==> src/rtl/sat_sub_pipe.sv <==
// Two-stage signed saturating subtractor (result = a - b, clamped) with a sticky overflow flag.
// Latency: 2 cycles from input transfer to out_valid; 1 result/cycle when out_ready is held high.
// Backpressure: in_ready = s1_adv (combinational from out_ready); SAT_SUB_OVF_COUNT_EN adds ovf_count.
module sat_sub_pipe #(
    parameter int DATA_WIDTH    = 16,
    parameter int MAX_VALUE     = 2**(DATA_WIDTH-1)-1,
    parameter int OVF_CNT_WIDTH = 8
) (
    input  logic                     clk,
    input  logic                     rst_n,
    input  logic                     in_valid,
    output logic                     in_ready,
    input  logic [DATA_WIDTH-1:0]    in_a,
    input  logic [DATA_WIDTH-1:0]    in_b,
    output logic                     out_valid,
    input  logic                     out_ready,
    output logic [DATA_WIDTH-1:0]    result,
    output logic                     overflow,
    output logic                     ovf_sticky,
    input  logic                     clr_ovf
`ifdef SAT_SUB_OVF_COUNT_EN
    ,
    output logic [OVF_CNT_WIDTH-1:0] ovf_count
`endif
);

    localparam logic [DATA_WIDTH-1:0] SAT_MAX = DATA_WIDTH'(MAX_VALUE);
    localparam logic [DATA_WIDTH-1:0] SAT_MIN = ~SAT_MAX;
    localparam int                    MSB     = DATA_WIDTH - 1;

    logic                  s1_valid;
    logic [DATA_WIDTH-1:0] s1_a;
    logic [DATA_WIDTH-1:0] s1_b;
    logic                  s1_adv;
    logic                  s2_adv;
    logic [DATA_WIDTH-1:0] diff;
    logic                  ovf_c;
    logic [DATA_WIDTH-1:0] res_c;
    logic                  ovf_evt;

    assign s2_adv   = !out_valid || out_ready;
    assign s1_adv   = !s1_valid || s2_adv;
    assign in_ready = s1_adv;

    // Overflow is only possible when operand signs differ and the wrapped difference flips sign.
    always_comb begin
        diff  = s1_a - s1_b;
        ovf_c = (s1_a[MSB] != s1_b[MSB]) && (diff[MSB] != s1_a[MSB]);
        res_c = diff;
        if (ovf_c) begin
            res_c = s1_a[MSB] ? SAT_MIN : SAT_MAX;
        end
    end

    always_ff @(posedge clk or negedge rst_n) begin
        if (!rst_n) begin
            s1_valid <= 1'b0;
            s1_a     <= '0;
            s1_b     <= '0;
        end else if (s1_adv) begin
            s1_valid <= in_valid;
            if (in_valid) begin
                s1_a <= in_a;
                s1_b <= in_b;
            end
        end
    end

    // A bubble moving into stage 2 clears overflow so it never shows without out_valid.
    always_ff @(posedge clk or negedge rst_n) begin
        if (!rst_n) begin
            out_valid <= 1'b0;
            overflow  <= 1'b0;
            result    <= '0;
        end else if (s2_adv) begin
            out_valid <= s1_valid;
            overflow  <= s1_valid && ovf_c;
            if (s1_valid) begin
                result <= res_c;
            end
        end
    end

    assign ovf_evt = out_valid && out_ready && overflow;

    always_ff @(posedge clk or negedge rst_n) begin
        if (!rst_n) begin
            ovf_sticky <= 1'b0;
        end else if (ovf_evt) begin
            ovf_sticky <= 1'b1;
        end else if (clr_ovf) begin
            ovf_sticky <= 1'b0;
        end
    end

`ifdef SAT_SUB_OVF_COUNT_EN
    // A clear coinciding with an event restarts the count at 1 so the event is not lost.
    always_ff @(posedge clk or negedge rst_n) begin
        if (!rst_n) begin
            ovf_count <= '0;
        end else if (clr_ovf) begin
            ovf_count <= ovf_evt ? OVF_CNT_WIDTH'(1) : '0;
        end else if (ovf_evt && (ovf_count != {OVF_CNT_WIDTH{1'b1}})) begin
            ovf_count <= ovf_count + 1'b1;
        end
    end
`endif

endmodule

==> config.mk <==
export PLATFORM = ihp-sg13g2
export DESIGN_NAME = sat_sub_pipe
export DESIGN_NICKNAME = d
export VERILOG_FILES = /design/src/rtl/sat_sub_pipe.sv
export SDC_FILE = /design/constraint.sdc
export NUM_CORES = 1
export LEC_CHECK = 0
export ABC_AREA = 0
export ABC_CLOCK_PERIOD_IN_PS = 2300
export BUFFER_PORTS_ARGS = -buffer_cell sg13g2_buf_2
export CAP_MARGIN = 20
export CELL_PAD_IN_SITES_DETAIL_PLACEMENT = 0
export CELL_PAD_IN_SITES_GLOBAL_PLACEMENT = 1
export CORE_MARGIN = 18
export CORE_UTILIZATION = 45
export DETAILED_ROUTE_END_ITERATION = 16
export GPL_ROUTABILITY_DRIVEN = 0
export PLACE_DENSITY_LB_ADDON = 0.1
export SLEW_MARGIN = 20
export SYNTH_ARGS = -nofsm -noshare
export SYNTH_HDL_FRONTEND = slang
export SYNTH_SLANG_ARGS = --single-unit
==> constraint.sdc <==
create_clock -name clk -period 2.3 [get_ports clk]
set_input_delay 0.69 -clock clk [delete_from_list [all_inputs] [get_ports clk]]
set_output_delay 0.69 -clock clk [all_outputs]
set_load 0.01 [all_outputs]
# [Word level (Yosys, flattened, before mapping)]
# Cells that the tools add are included.
[totals] word_cells=25 reg_bits=52 input_bits=37 out_inout_bits=20
[op_classes] muxes=4 reduce_logical=11 n_eq_ne=2 n_addsub=1
[ops] op="2-to-1 mux 16 bit" count=2
[ops] op="subtractor 16 bit" count=1
[ops] op="logical AND 1 bit" count=4
[ops] op="AND reduction 2 bit" count=2
[ops] op="zero test 1 bit" count=2
[ops] op="logical OR 1 bit" count=2
[ops] op="2-to-1 mux 1 bit" count=2
[ops] op="inequality test 1 bit" count=2
[ops] op="nonzero test 2 bit" count=1

# [Logic depth before layout (Yosys ltp)]
# Gate-level depths: netlist of run 1.
[depth] depth_word=4 ltp_mapped=12 depth_no_buf=10

# [Worst setup path before layout of run 1]
# OpenSTA, ideal clock, no wires.
[synth_timing] path_type="input to output" startpoint="input port out_ready" endpoint="output port in_ready" path_buffers=0 t_arrival_ps=970 t_required_ps=1610 path_stages=2 setup_slack_ps=640 path_cell_list="nand2b_1 or2_1"
[synth_between] elab_chain_cells=2
[synth_lines] element="start: declaration" line_no="16" text="input logic out_ready,"
[synth_lines] element="logical OR 1 bit" line_no="41" text="assign s2_adv = !out_valid || out_ready;"
[synth_lines] element="logical OR 1 bit" line_no="42" text="assign s1_adv = !s1_valid || s2_adv;"
[synth_lines] element="end: declaration" line_no="12" text="output logic in_ready,"
# No other way between the ends.

# [Worst setup path in the final report of run 1]
[layout_timing] startpoint="register s1_b[1]" endpoint="register result[0]"
[layout_between] elab_chain_cells=4
[layout_lines] element="start: declaration" line_no="33" text="logic [DATA_WIDTH-1:0] s1_b;"
[layout_lines] element="start signal: assignment" line_no="64" text="s1_b <= in_b;"
[layout_lines] element="subtractor 16 bit" line_no="47" text="diff = s1_a - s1_b;"
[layout_lines] element="inequality test 1 bit" line_no="48" text="ovf_c = (s1_a[MSB] != s1_b[MSB]) && (diff[MSB] != s1_a[MSB]);"
[layout_lines] element="logical AND 1 bit" line_no="48"
[layout_lines] element="2-to-1 mux 16 bit" line_no="50" text="if (ovf_c) begin"
[layout_lines] element="end signal: assignment" line_no="79" text="result <= res_c;"
[layout_lines] element="end: declaration" line_no="17" text="output logic [DATA_WIDTH-1:0] result,"
# No other way between the ends.
# A chain may end at the register's enable or synchronous reset.

==> out/qor.yml, run 1 <==
clocking:
  cts_hold_repair.buffers: 0
  numCtsBuffers: 9
  cts_resized: 0
  cts.clk_slew.worst_paths_ns: 0.05
  clk_path_buf_depth: 2
  clk_latency_ns: 0.24
  cts_htree_levels: 3
  cts_root_buf: "buf_4"
  clkSinkCount: 52
  tritoncts: "built"
  postCtsSetupRepairBufs: 0
sta:
  clock_skew_ns: 0.00614
  worst_pin_slew_ns: 0.361
  finalCriticalPeriod_ns: 2.08
  finalCritPeriodShare_pct: 90.3
  drv_fanout: 0
  rsz0062_at_grt: "no"
  setup_viol: 0
  fmax_mhz: 481
  slew_violations: 0
  hold_viol_final: 0
  setup_tns_ns: 0
  slew_headroom_pct: 85.6
critical_path:
  worstSetupPathType: "register to register"
  r2r_cells: 11
  start_kind: "register"
  rrSetupSlack_ns: 0.22
  critPathRequiredTime_ns: 2.41
  cp-end-kind: "register"
  worstPathArrival_ns: 2.19
  r2r_start: "s1_b[1]"
  crit_start: "s1_b[1]"
  regToRegEndpoint: "result[0]"
  path_max_fanout: 8
yosys:
  synthCells: 303
  ys_seq_area_share_pct: 48.1
  synth_compound_area_share_pct: 14.1
  yosys-top-cells-area: "dfrbpq_1 (48%), mux2_1 (12%), nand2_1 (4.4%), o21ai_1 (3.9%), xnor2_1 (3.6%)"
  syn_area_per_cell_um2: 17.5
  synth_comb_area_leader: "simple AND/OR/NAND/NOR gates"
  yosys-top-cells-count: "dfrbpq_1 (52), mux2_1 (34), nand2_1 (32)"
  synth_nets: 340
  ys_seq_elements: 52
  yosysTopAreaCell: "dfrbpq_1"
  yosys.area_share.simple_pct: 16.2
  synth_xor_area_share_pct: 5.76
  synth-main-ff-cell: "dfrbpq_1"
  synthMuxAreaShare_pct: 11.7
  syn-cell-area_mm2: 0.00529
  yosysMostFrequentCell: "dfrbpq_1"
  synth_top_area_share_pct: 48.1
  yosysWarnings: 1
  synth_cell_types: 29
detailed_routing:
  wl_metal3_mm: 4.44
  routed_wl_mm: 9.03
  drc: 0
  post_drt_via_cell_ratio: 5.80
  metal4_length_um: 75
  drt_iter0_markers: 92
  drt-pass1-iter-count: 4
  antenna_left: 0
  wl_per_cell_um: 23.4
  metal2Wirelength_mm: 4.51
  num_vias: 2238
flow_run:
  maxCapViolCount: 0
power:
  p_per_area_mw_per_mm2: 451
  intPower_uw: 2030
  clkPwrFrac_pct: 12.7
  leakage_uw: 0.364
  ir_drop_mv: 5.88
  combinationalPowerShare_pct: 28.7
  seq_power_share_pct: 58.6
  switching_share_pct: 25.5
  p_switching_uw: 694
worst_hold_path:
  min_path_type: "register to register"
  whs_endpoint: "result[2]"
  hold_path.startpoint: "result[2]"
  hold_depth: 2
cells_and_area:
  antennaDiodeCount: 0
  n_fill_cell: 670
  utilization_pct: 52.9
  fin_nets: 421
  area_growth_pct: 14.2
  drive_gt1_share_pct: 21.5
die:
  initial_utilization_pct: 46.3
  rows: 28
  io_pins: 57
  die_h_um: 144
  tap_cells: 0
  dieArea_mm2: 0.0209
  fp.dieW_um: 144
  core_mm2: 0.0114
global_routing:
  gr-usage-metal4_pct: 0
  metal3_usage_pct: 10.8
  grt-ovfl-total: 0
  antenna_found_initial: 0
  use_metal2_pct: 14.2
  grt_pass1_vias: 2404
  grt_max_degree: 9
  track_usage_pct: 6.14
  grt_pass1_wl_mm: 14.6
  grt-busiest-layer: "Metal2"
placed_design:
  hpwl_mm: 7.30
  portBuffers: 56
status:
  status: "finished clean"
==> layer usage <==
metal,up-vias,part of all wire [%]
Metal3,12,49
Metal5,-,0.055
Metal2,984,50
Metal4,2,0.83
Metal1,1240,-
==> state kept, by name, summed over array words and instances, names as in the netlist <==
| signal | cells |
|---|---|
| out_valid | 1 |
| s1_valid | 1 |
| s1_a | 16 |
| result | 16 |
| s1_b | 16 |
| overflow | 1 |
| ovf_sticky | 1 |
==> stage by stage <==
| step | area, um^2 | power [uW] | std cells | hold WS [ns] | worst slack [ns] |
|---|---|---|---|---|---|
| floorplan | 5290 | 2140 | 303 | 0.287 | 0.640 |
| global placement | 5860 | 2400 | 369 | 0.271 | 0.308 |
| detailed placement | 5860 | 2400 | 369 | 0.276 | 0.224 |
| CTS | 6020 | 2750 | 382 | 0.291 | 0.206 |
| global route | 6050 | 2890 | 386 | 0.307 | 0.0192 |
| finish | 6050 | 2720 | 386 | 0.287 | 0.222 |
==> final cells by class <==
cell class,count,area (um^2),share of cell area (%)
Inverter,22,120,1.98
Multi-Input combinational cell,221,2530,41.8
Clock buffer,9,131,2.16
Timing Repair Buffer,78,697,11.5
Sequential cell,52,2550,42.1
Clock inverter,4,21.8,0.360
==> how the worst max path moves through the flow <==
stage	endpoint
after floorplan	in_ready
after detailed placement	result[7]
final	result[0]
after global routing	result[0]
after global placement	result[0]
after CTS	result[7]
==> kinds of logic after synthesis <==
kind of cell / Yosys count
buffers and inverters: 30
multiplexers: 34
XOR/XNOR: 21
AND/OR/NAND/NOR: 98
flip-flops: 52
AO/OA/AOI/OAI: 68
==> cell usage in the layout, fill, tap and decap left out <==
cell type,count
dfrbpq_1,52
nand2b_2,1
mux2_1,34
a21oi_2,10
xor2_1,8
buf_8,1
nor2b_1,12
nor4_2,1
nor2_1,13
inv_1,26
and2_2,1
buf_1,17
o21ai_1,23
buf_4,10
nand2b_1,15
and3_1,4
a21o_1,10
xnor2_1,13
and2_1,6
a22oi_1,8
or2_1,2
a221oi_1,5
nor3_1,2
nand3_1,3
buf_2,59
or3_1,1
and4_1,1
a21oi_1,12
nand2_1,32
nand4_1,4
==> critical path, stage by stage, from the launching register on <==
cell and delay [ns]:
dfrbpq_1 0.24, nand2b_1 0.10, a221oi_1 0.25, o21ai_1 0.16, a21o_1 0.16, a21o_1 0.14, or3_1 0.20, a21o_1 0.17
and2_2 0.14, buf_1 0.19, o21ai_1 0.15, o21ai_1 0.07
==> power by group through the flow <==
stage                     Combinational [uW]  Sequential, uW  Clock [uW]
after floorplan                          523            1610           0
after global placement                   783            1610           0
after detailed placement                 783            1620           0
after CTS                                786            1600         360
after global routing                     873            1620         389
final                                    781            1600         345
(Power assumes the default switching activity.)
==> run 2, diff against run 1 <==
- PLACE_DENSITY: unset -> 0.88
- PLACE_DENSITY_LB_ADDON: 0.1 -> unset
- RECOVER_POWER: unset -> 50
==> run 2 against run 1 <==
Net effect:
- clock power shrank 1%
- global-route usage is 0.095 points higher
- design area fell by 0.87%
- setup slack gained 0.096 ns
- highest routed layer is now Metal4
- combinational power fell by 3.1%
- register-to-register slack improved by 0.096 ns
- hold slack got worse by 0.0015 ns
- clock skew down 0.0019 ns
- power is 1.2% lower
- critical path depth unchanged
==> out/qor.yml, run 2 (synthesis results as in run 1) <==
cells_and_area:
  instances_no_fill: 386
  seq_area_mm2: 0.00255
  biggestRegsByFlops: "result: 16 flops, s1_a: 16 flops, s1_b: 16 flops"
  final_cell_mix: "dfrbpq_1 (52), buf_2 (43), buf_1 (35)"
  area_growth_pct: 13.2
  multi_input_area_mm2: 0.00253
  antennaDiodeCount: 0
  drive_gt1_share_pct: 16.8
  n_fill_cell: 655
  utilization_pct: 52.4
  fin_nets: 421
  layout_commonest_cell: "dfrbpq_1"
detailed_routing:
  wl_per_cell_um: 23.3
  drt_iter0_markers: 101
  post_drt_via_cell_ratio: 5.91
  drt-pass1-iter-count: 4
  num_vias: 2280
  drc: 0
  routed_wl_mm: 8.99
  antenna_left: 0
global_routing:
  grt_max_degree: 9
  grt_pass1_wl_mm: 15.1
  grt_pass1_vias: 2528
  grt-ovfl-total: 0
  antenna_found_initial: 0
  track_usage_pct: 6.23
clocking:
  clkSinkCount: 52
  cts.clk_slew.worst_paths_ns: 0.05
  cts_htree_levels: 3
  cts_root_buf: "buf_4"
  clk_path_buf_depth: 2
  clk_latency_ns: 0.24
  tritoncts: "built"
  numCtsBuffers: 9
  cts_hold_repair.buffers: 0
critical_path:
  path_max_fanout: 6
  crit_start: "s1_b[1]"
  critPathRequiredTime_ns: 2.43
  cp-end-kind: "register"
  worstPathArrival_ns: 2.11
  start_kind: "register"
  r2r_start: "s1_b[1]"
  worstSetupPathType: "register to register"
die:
  core_mm2: 0.0114
  initial_utilization_pct: 46.3
  io_pins: 57
  fp.dieW_um: 144
  dieArea_mm2: 0.0209
  tap_cells: 0
  die_h_um: 144
  rows: 28
placed_design:
  dp.cells: 373
  portBuffers: 56
  hpwl_mm: 7.33
sta:
  slew_headroom_pct: 86.8
  fmax_mhz: 504
  finalCriticalPeriod_ns: 1.98
  drv_fanout: 0
  holdWs_ns: 0.285
  rsz0062_at_grt: "no"
  slew_violations: 0
  hold_viol_final: 0
  setup_viol: 0
  worst_pin_slew_ns: 0.331
  clock_skew_ns: 0.00428
  finalCritPeriodShare_pct: 86.2
  setup_tns_ns: 0
worst_hold_path:
  min_path_type: "register to register"
  hold_path.startpoint: "result[4]"
power:
  p_per_area_mw_per_mm2: 449
  leakage_uw: 0.371
  ir_drop_mv: 8.30
status:
  status: "finished clean"
flow_run:
  maxCapViolCount: 0
run 2: changes by cell type in the layout (fill, tap and decap cells not counted):
cell / delta
buf_2: -16
buf_8: -1
buf_4: -1
buf_1: +18
run 2: layout make-up:
type / count / share of cell area (%)
clock buffer: 9 / 2.18
clock inverter: 4 / 0.363
timing repair buffer: 78 / 10.7
inverter: 22 / 2.00
multi-input combinational: 221 / 42.2
sequential: 52 / 42.5
run 2: report_power, final:
part           switching [uW]  internal [uW]
logic                     396            361
clock network             191            149
registers                 101           1490
run 2: worst max-delay path, cell delays in order (launching register included):
cell	delay [ns]
dfrbpq_1	0.24
nand2b_1	0.11
a221oi_1	0.24
o21ai_1	0.15
a21o_1	0.15
a21o_1	0.14
or3_1	0.19
a21o_1	0.16
and2_2	0.14
buf_1	0.14
o21ai_1	0.14
o21ai_1	0.07
run 2: worst paths after layout:
check	to	slack, ns	depth (start not counted)
hold / removal	result[4]	0.29	2
setup reg to reg	result[0]	0.32	11
hold reg to reg	result[4]	0.29	2
max in group asynchronous	s1_a[15]	1.00	3
setup / recovery	result[0]	0.32	11
min in group asynchronous	s1_b[1]	0.77	1
run 2: metal layers:
layer,share of wire [%],up-vias,GRT usage (%),wire (um)
Metal1,-,1242,-,-
Metal2,51,1006,15.1,4610
Metal3,47,32,10.4,4260
Metal4,1.3,0,0,115
Metal5,0,-,0,0
run 2: stage by stage:
stage / power (uW) / cell area, um^2 / setup slack [ns]
after global placement: 2370 / 5870 / 0.408
after floorplan: 2140 / 5290 / 0.640
final: 2690 / 5990 / 0.318
after detailed placement: 2400 / 5870 / 0.317
after CTS: 2730 / 6020 / 0.298
after global routing: 2850 / 5990 / 0.0670
run 2: repair_timing:
item	in CTS	in global routing
resized for setup	0	1
setup buffers	0	0
endpoints found under the setup margin	0	1
==> run 3, diff against run 2 <==
- CORE_MARGIN: 18 -> 20
==> run 3 against run 2 <==
Net effect:
- final cell count unchanged
- sequential cell count unchanged
- clock power shrank 1%
- power hardly changed
- first-iteration DRC count shrank 23%
- die area up 5.6%
- via count decreased by 0.61%
- setup slack improved by 0.010 ns
- sequential share of layout area shrank 0.12 points
- clock-buffer cell count unchanged
- utilization rose by 2.1 points
- design area rose by 0.27%
- largest power group unchanged
==> out/qor.yml, run 3 (synthesis results as in run 1) <==
critical_path:
  worstSetupPathType: "register to register"
  path_max_fanout: 8
  cp-end-kind: "register"
  rrSetupSlack_ns: 0.33
  critPathRequiredTime_ns: 2.41
  start_kind: "register"
  worstPathArrival_ns: 2.08
clocking:
  clk_path_buf_depth: 2
  cts_htree_levels: 3
  cts_root_buf: "buf_4"
  postCtsSetupRepairBufs: 0
  clkSinkCount: 52
  clk_latency_ns: 0.24
  numCtsBuffers: 9
  cts_resized: 0
  tritoncts: "built"
  cts.clk_slew.worst_paths_ns: 0.05
  cts_hold_repair.buffers: 0
sta:
  slew_headroom_pct: 88.2
  fmax_mhz: 507
  holdWs_ns: 0.288
  rsz0062_at_grt: "no"
  worst_pin_slew_ns: 0.297
  setup_viol: 0
  hold_viol_final: 0
  finalCritPeriodShare_pct: 85.7
  drv_fanout: 0
  finalCriticalPeriod_ns: 1.97
  setup_tns_ns: 0
  clock_skew_ns: 0.00441
  slew_violations: 0
power:
  p_per_area_mw_per_mm2: 448
  leakage_uw: 0.343
  ir_drop_mv: 5.67
detailed_routing:
  drc: 0
  wl_per_cell_um: 23.3
  antenna_left: 0
  drt-pass1-iter-count: 4
  post_drt_via_cell_ratio: 5.87
  num_vias: 2266
  routed_wl_mm: 9.00
  drt_iter0_markers: 78
global_routing:
  grt-ovfl-total: 0
  grt_pass1_vias: 2453
  grt_pass1_wl_mm: 14.3
  grt_max_degree: 9
  track_usage_pct: 5.78
  antenna_found_initial: 0
die:
  fp.dieW_um: 148
  die_h_um: 148
  rows: 27
  core_mm2: 0.0110
  dieArea_mm2: 0.0220
  initial_utilization_pct: 48.0
  io_pins: 57
  tap_cells: 0
cells_and_area:
  biggestRegsByFlops: "result: 16 flops, s1_a: 16 flops, s1_b: 16 flops"
  final_cell_mix: "buf_2 (52), dfrbpq_1 (52), mux2_1 (34)"
  area_growth_pct: 13.5
  finish.instance_area_mm2: 0.00601
  instances_no_fill: 386
  fin_nets: 421
  drive_gt1_share_pct: 19.2
  seq_area_mm2: 0.00255
  n_fill_cell: 623
  antennaDiodeCount: 0
  multi_input_area_mm2: 0.00253
placed_design:
  dp.cells: 373
  portBuffers: 56
  placedInstanceArea_mm2: 0.00587
  hpwl_mm: 7.35
status:
  status: "finished clean"
worst_hold_path:
  min_path_type: "register to register"
flow_run:
  maxCapViolCount: 0
run 3: cell types whose count changed in the layout (fill, tap and decap cells not counted):
cell	previous run	this run
buf_1	35	26
buf_2	43	52
run 3: power by group:
group,total (uW),internal [uW],switching [uW]
Combinational,762,372,390
Sequential,1590,1490,102
Clock,336,149,186
run 3: worst max-delay path, stage by stage, from the launching register on:
cell and delay (ns):
dfrbpq_1 0.23, nor2b_1 0.14, a221oi_1 0.08, o21ai_1 0.17
a21o_1 0.16, a21o_1 0.14, or3_1 0.14, nand2_1 0.10
a22oi_1 0.27, buf_2 0.21, a21oi_1 0.09, o21ai_1 0.09
run 3: path summary, 6_finish.rpt:
kind                            startpoint        end  depth (start not counted)
worst min register to register   result[4]  result[4]                          2
min in group asynchronous            rst_n   s1_a[12]                          1
worst min-delay path             result[4]  result[4]                          2
max in group asynchronous            rst_n    s1_a[0]                          3
worst max-delay path               s1_a[1]  result[1]                         11
worst max register to register     s1_a[1]  result[1]                         11
run 3: through the flow:
stage | setup WS, ns | total power [uW] | util (%)
after floorplan | 0.640 | 2140 | -
after global placement | 0.414 | 2380 | 53.3
after detailed placement | 0.347 | 2390 | 53.3
after CTS | 0.340 | 2730 | 54.7
after global routing | 0.159 | 2840 | 54.5
final | 0.328 | 2690 | 54.5
run 3: cell type report:
cell class | instances | share of cell area (%)
Timing Repair Buffer | 78 | 11.0
Clock buffer | 9 | 2.17
Sequential cell | 52 | 42.4
Inverter | 22 | 1.99
Multi-Input combinational cell | 221 | 42.1
Clock inverter | 4 | 0.362
run 3: per-layer routing:
metal	GRT usage, %	vias to the layer above	wire [um]
Metal2	13.7	1001	4540
Metal1	-	1248	-
Metal4	0	0	104
Metal5	0	-	0
Metal3	9.88	17	4350
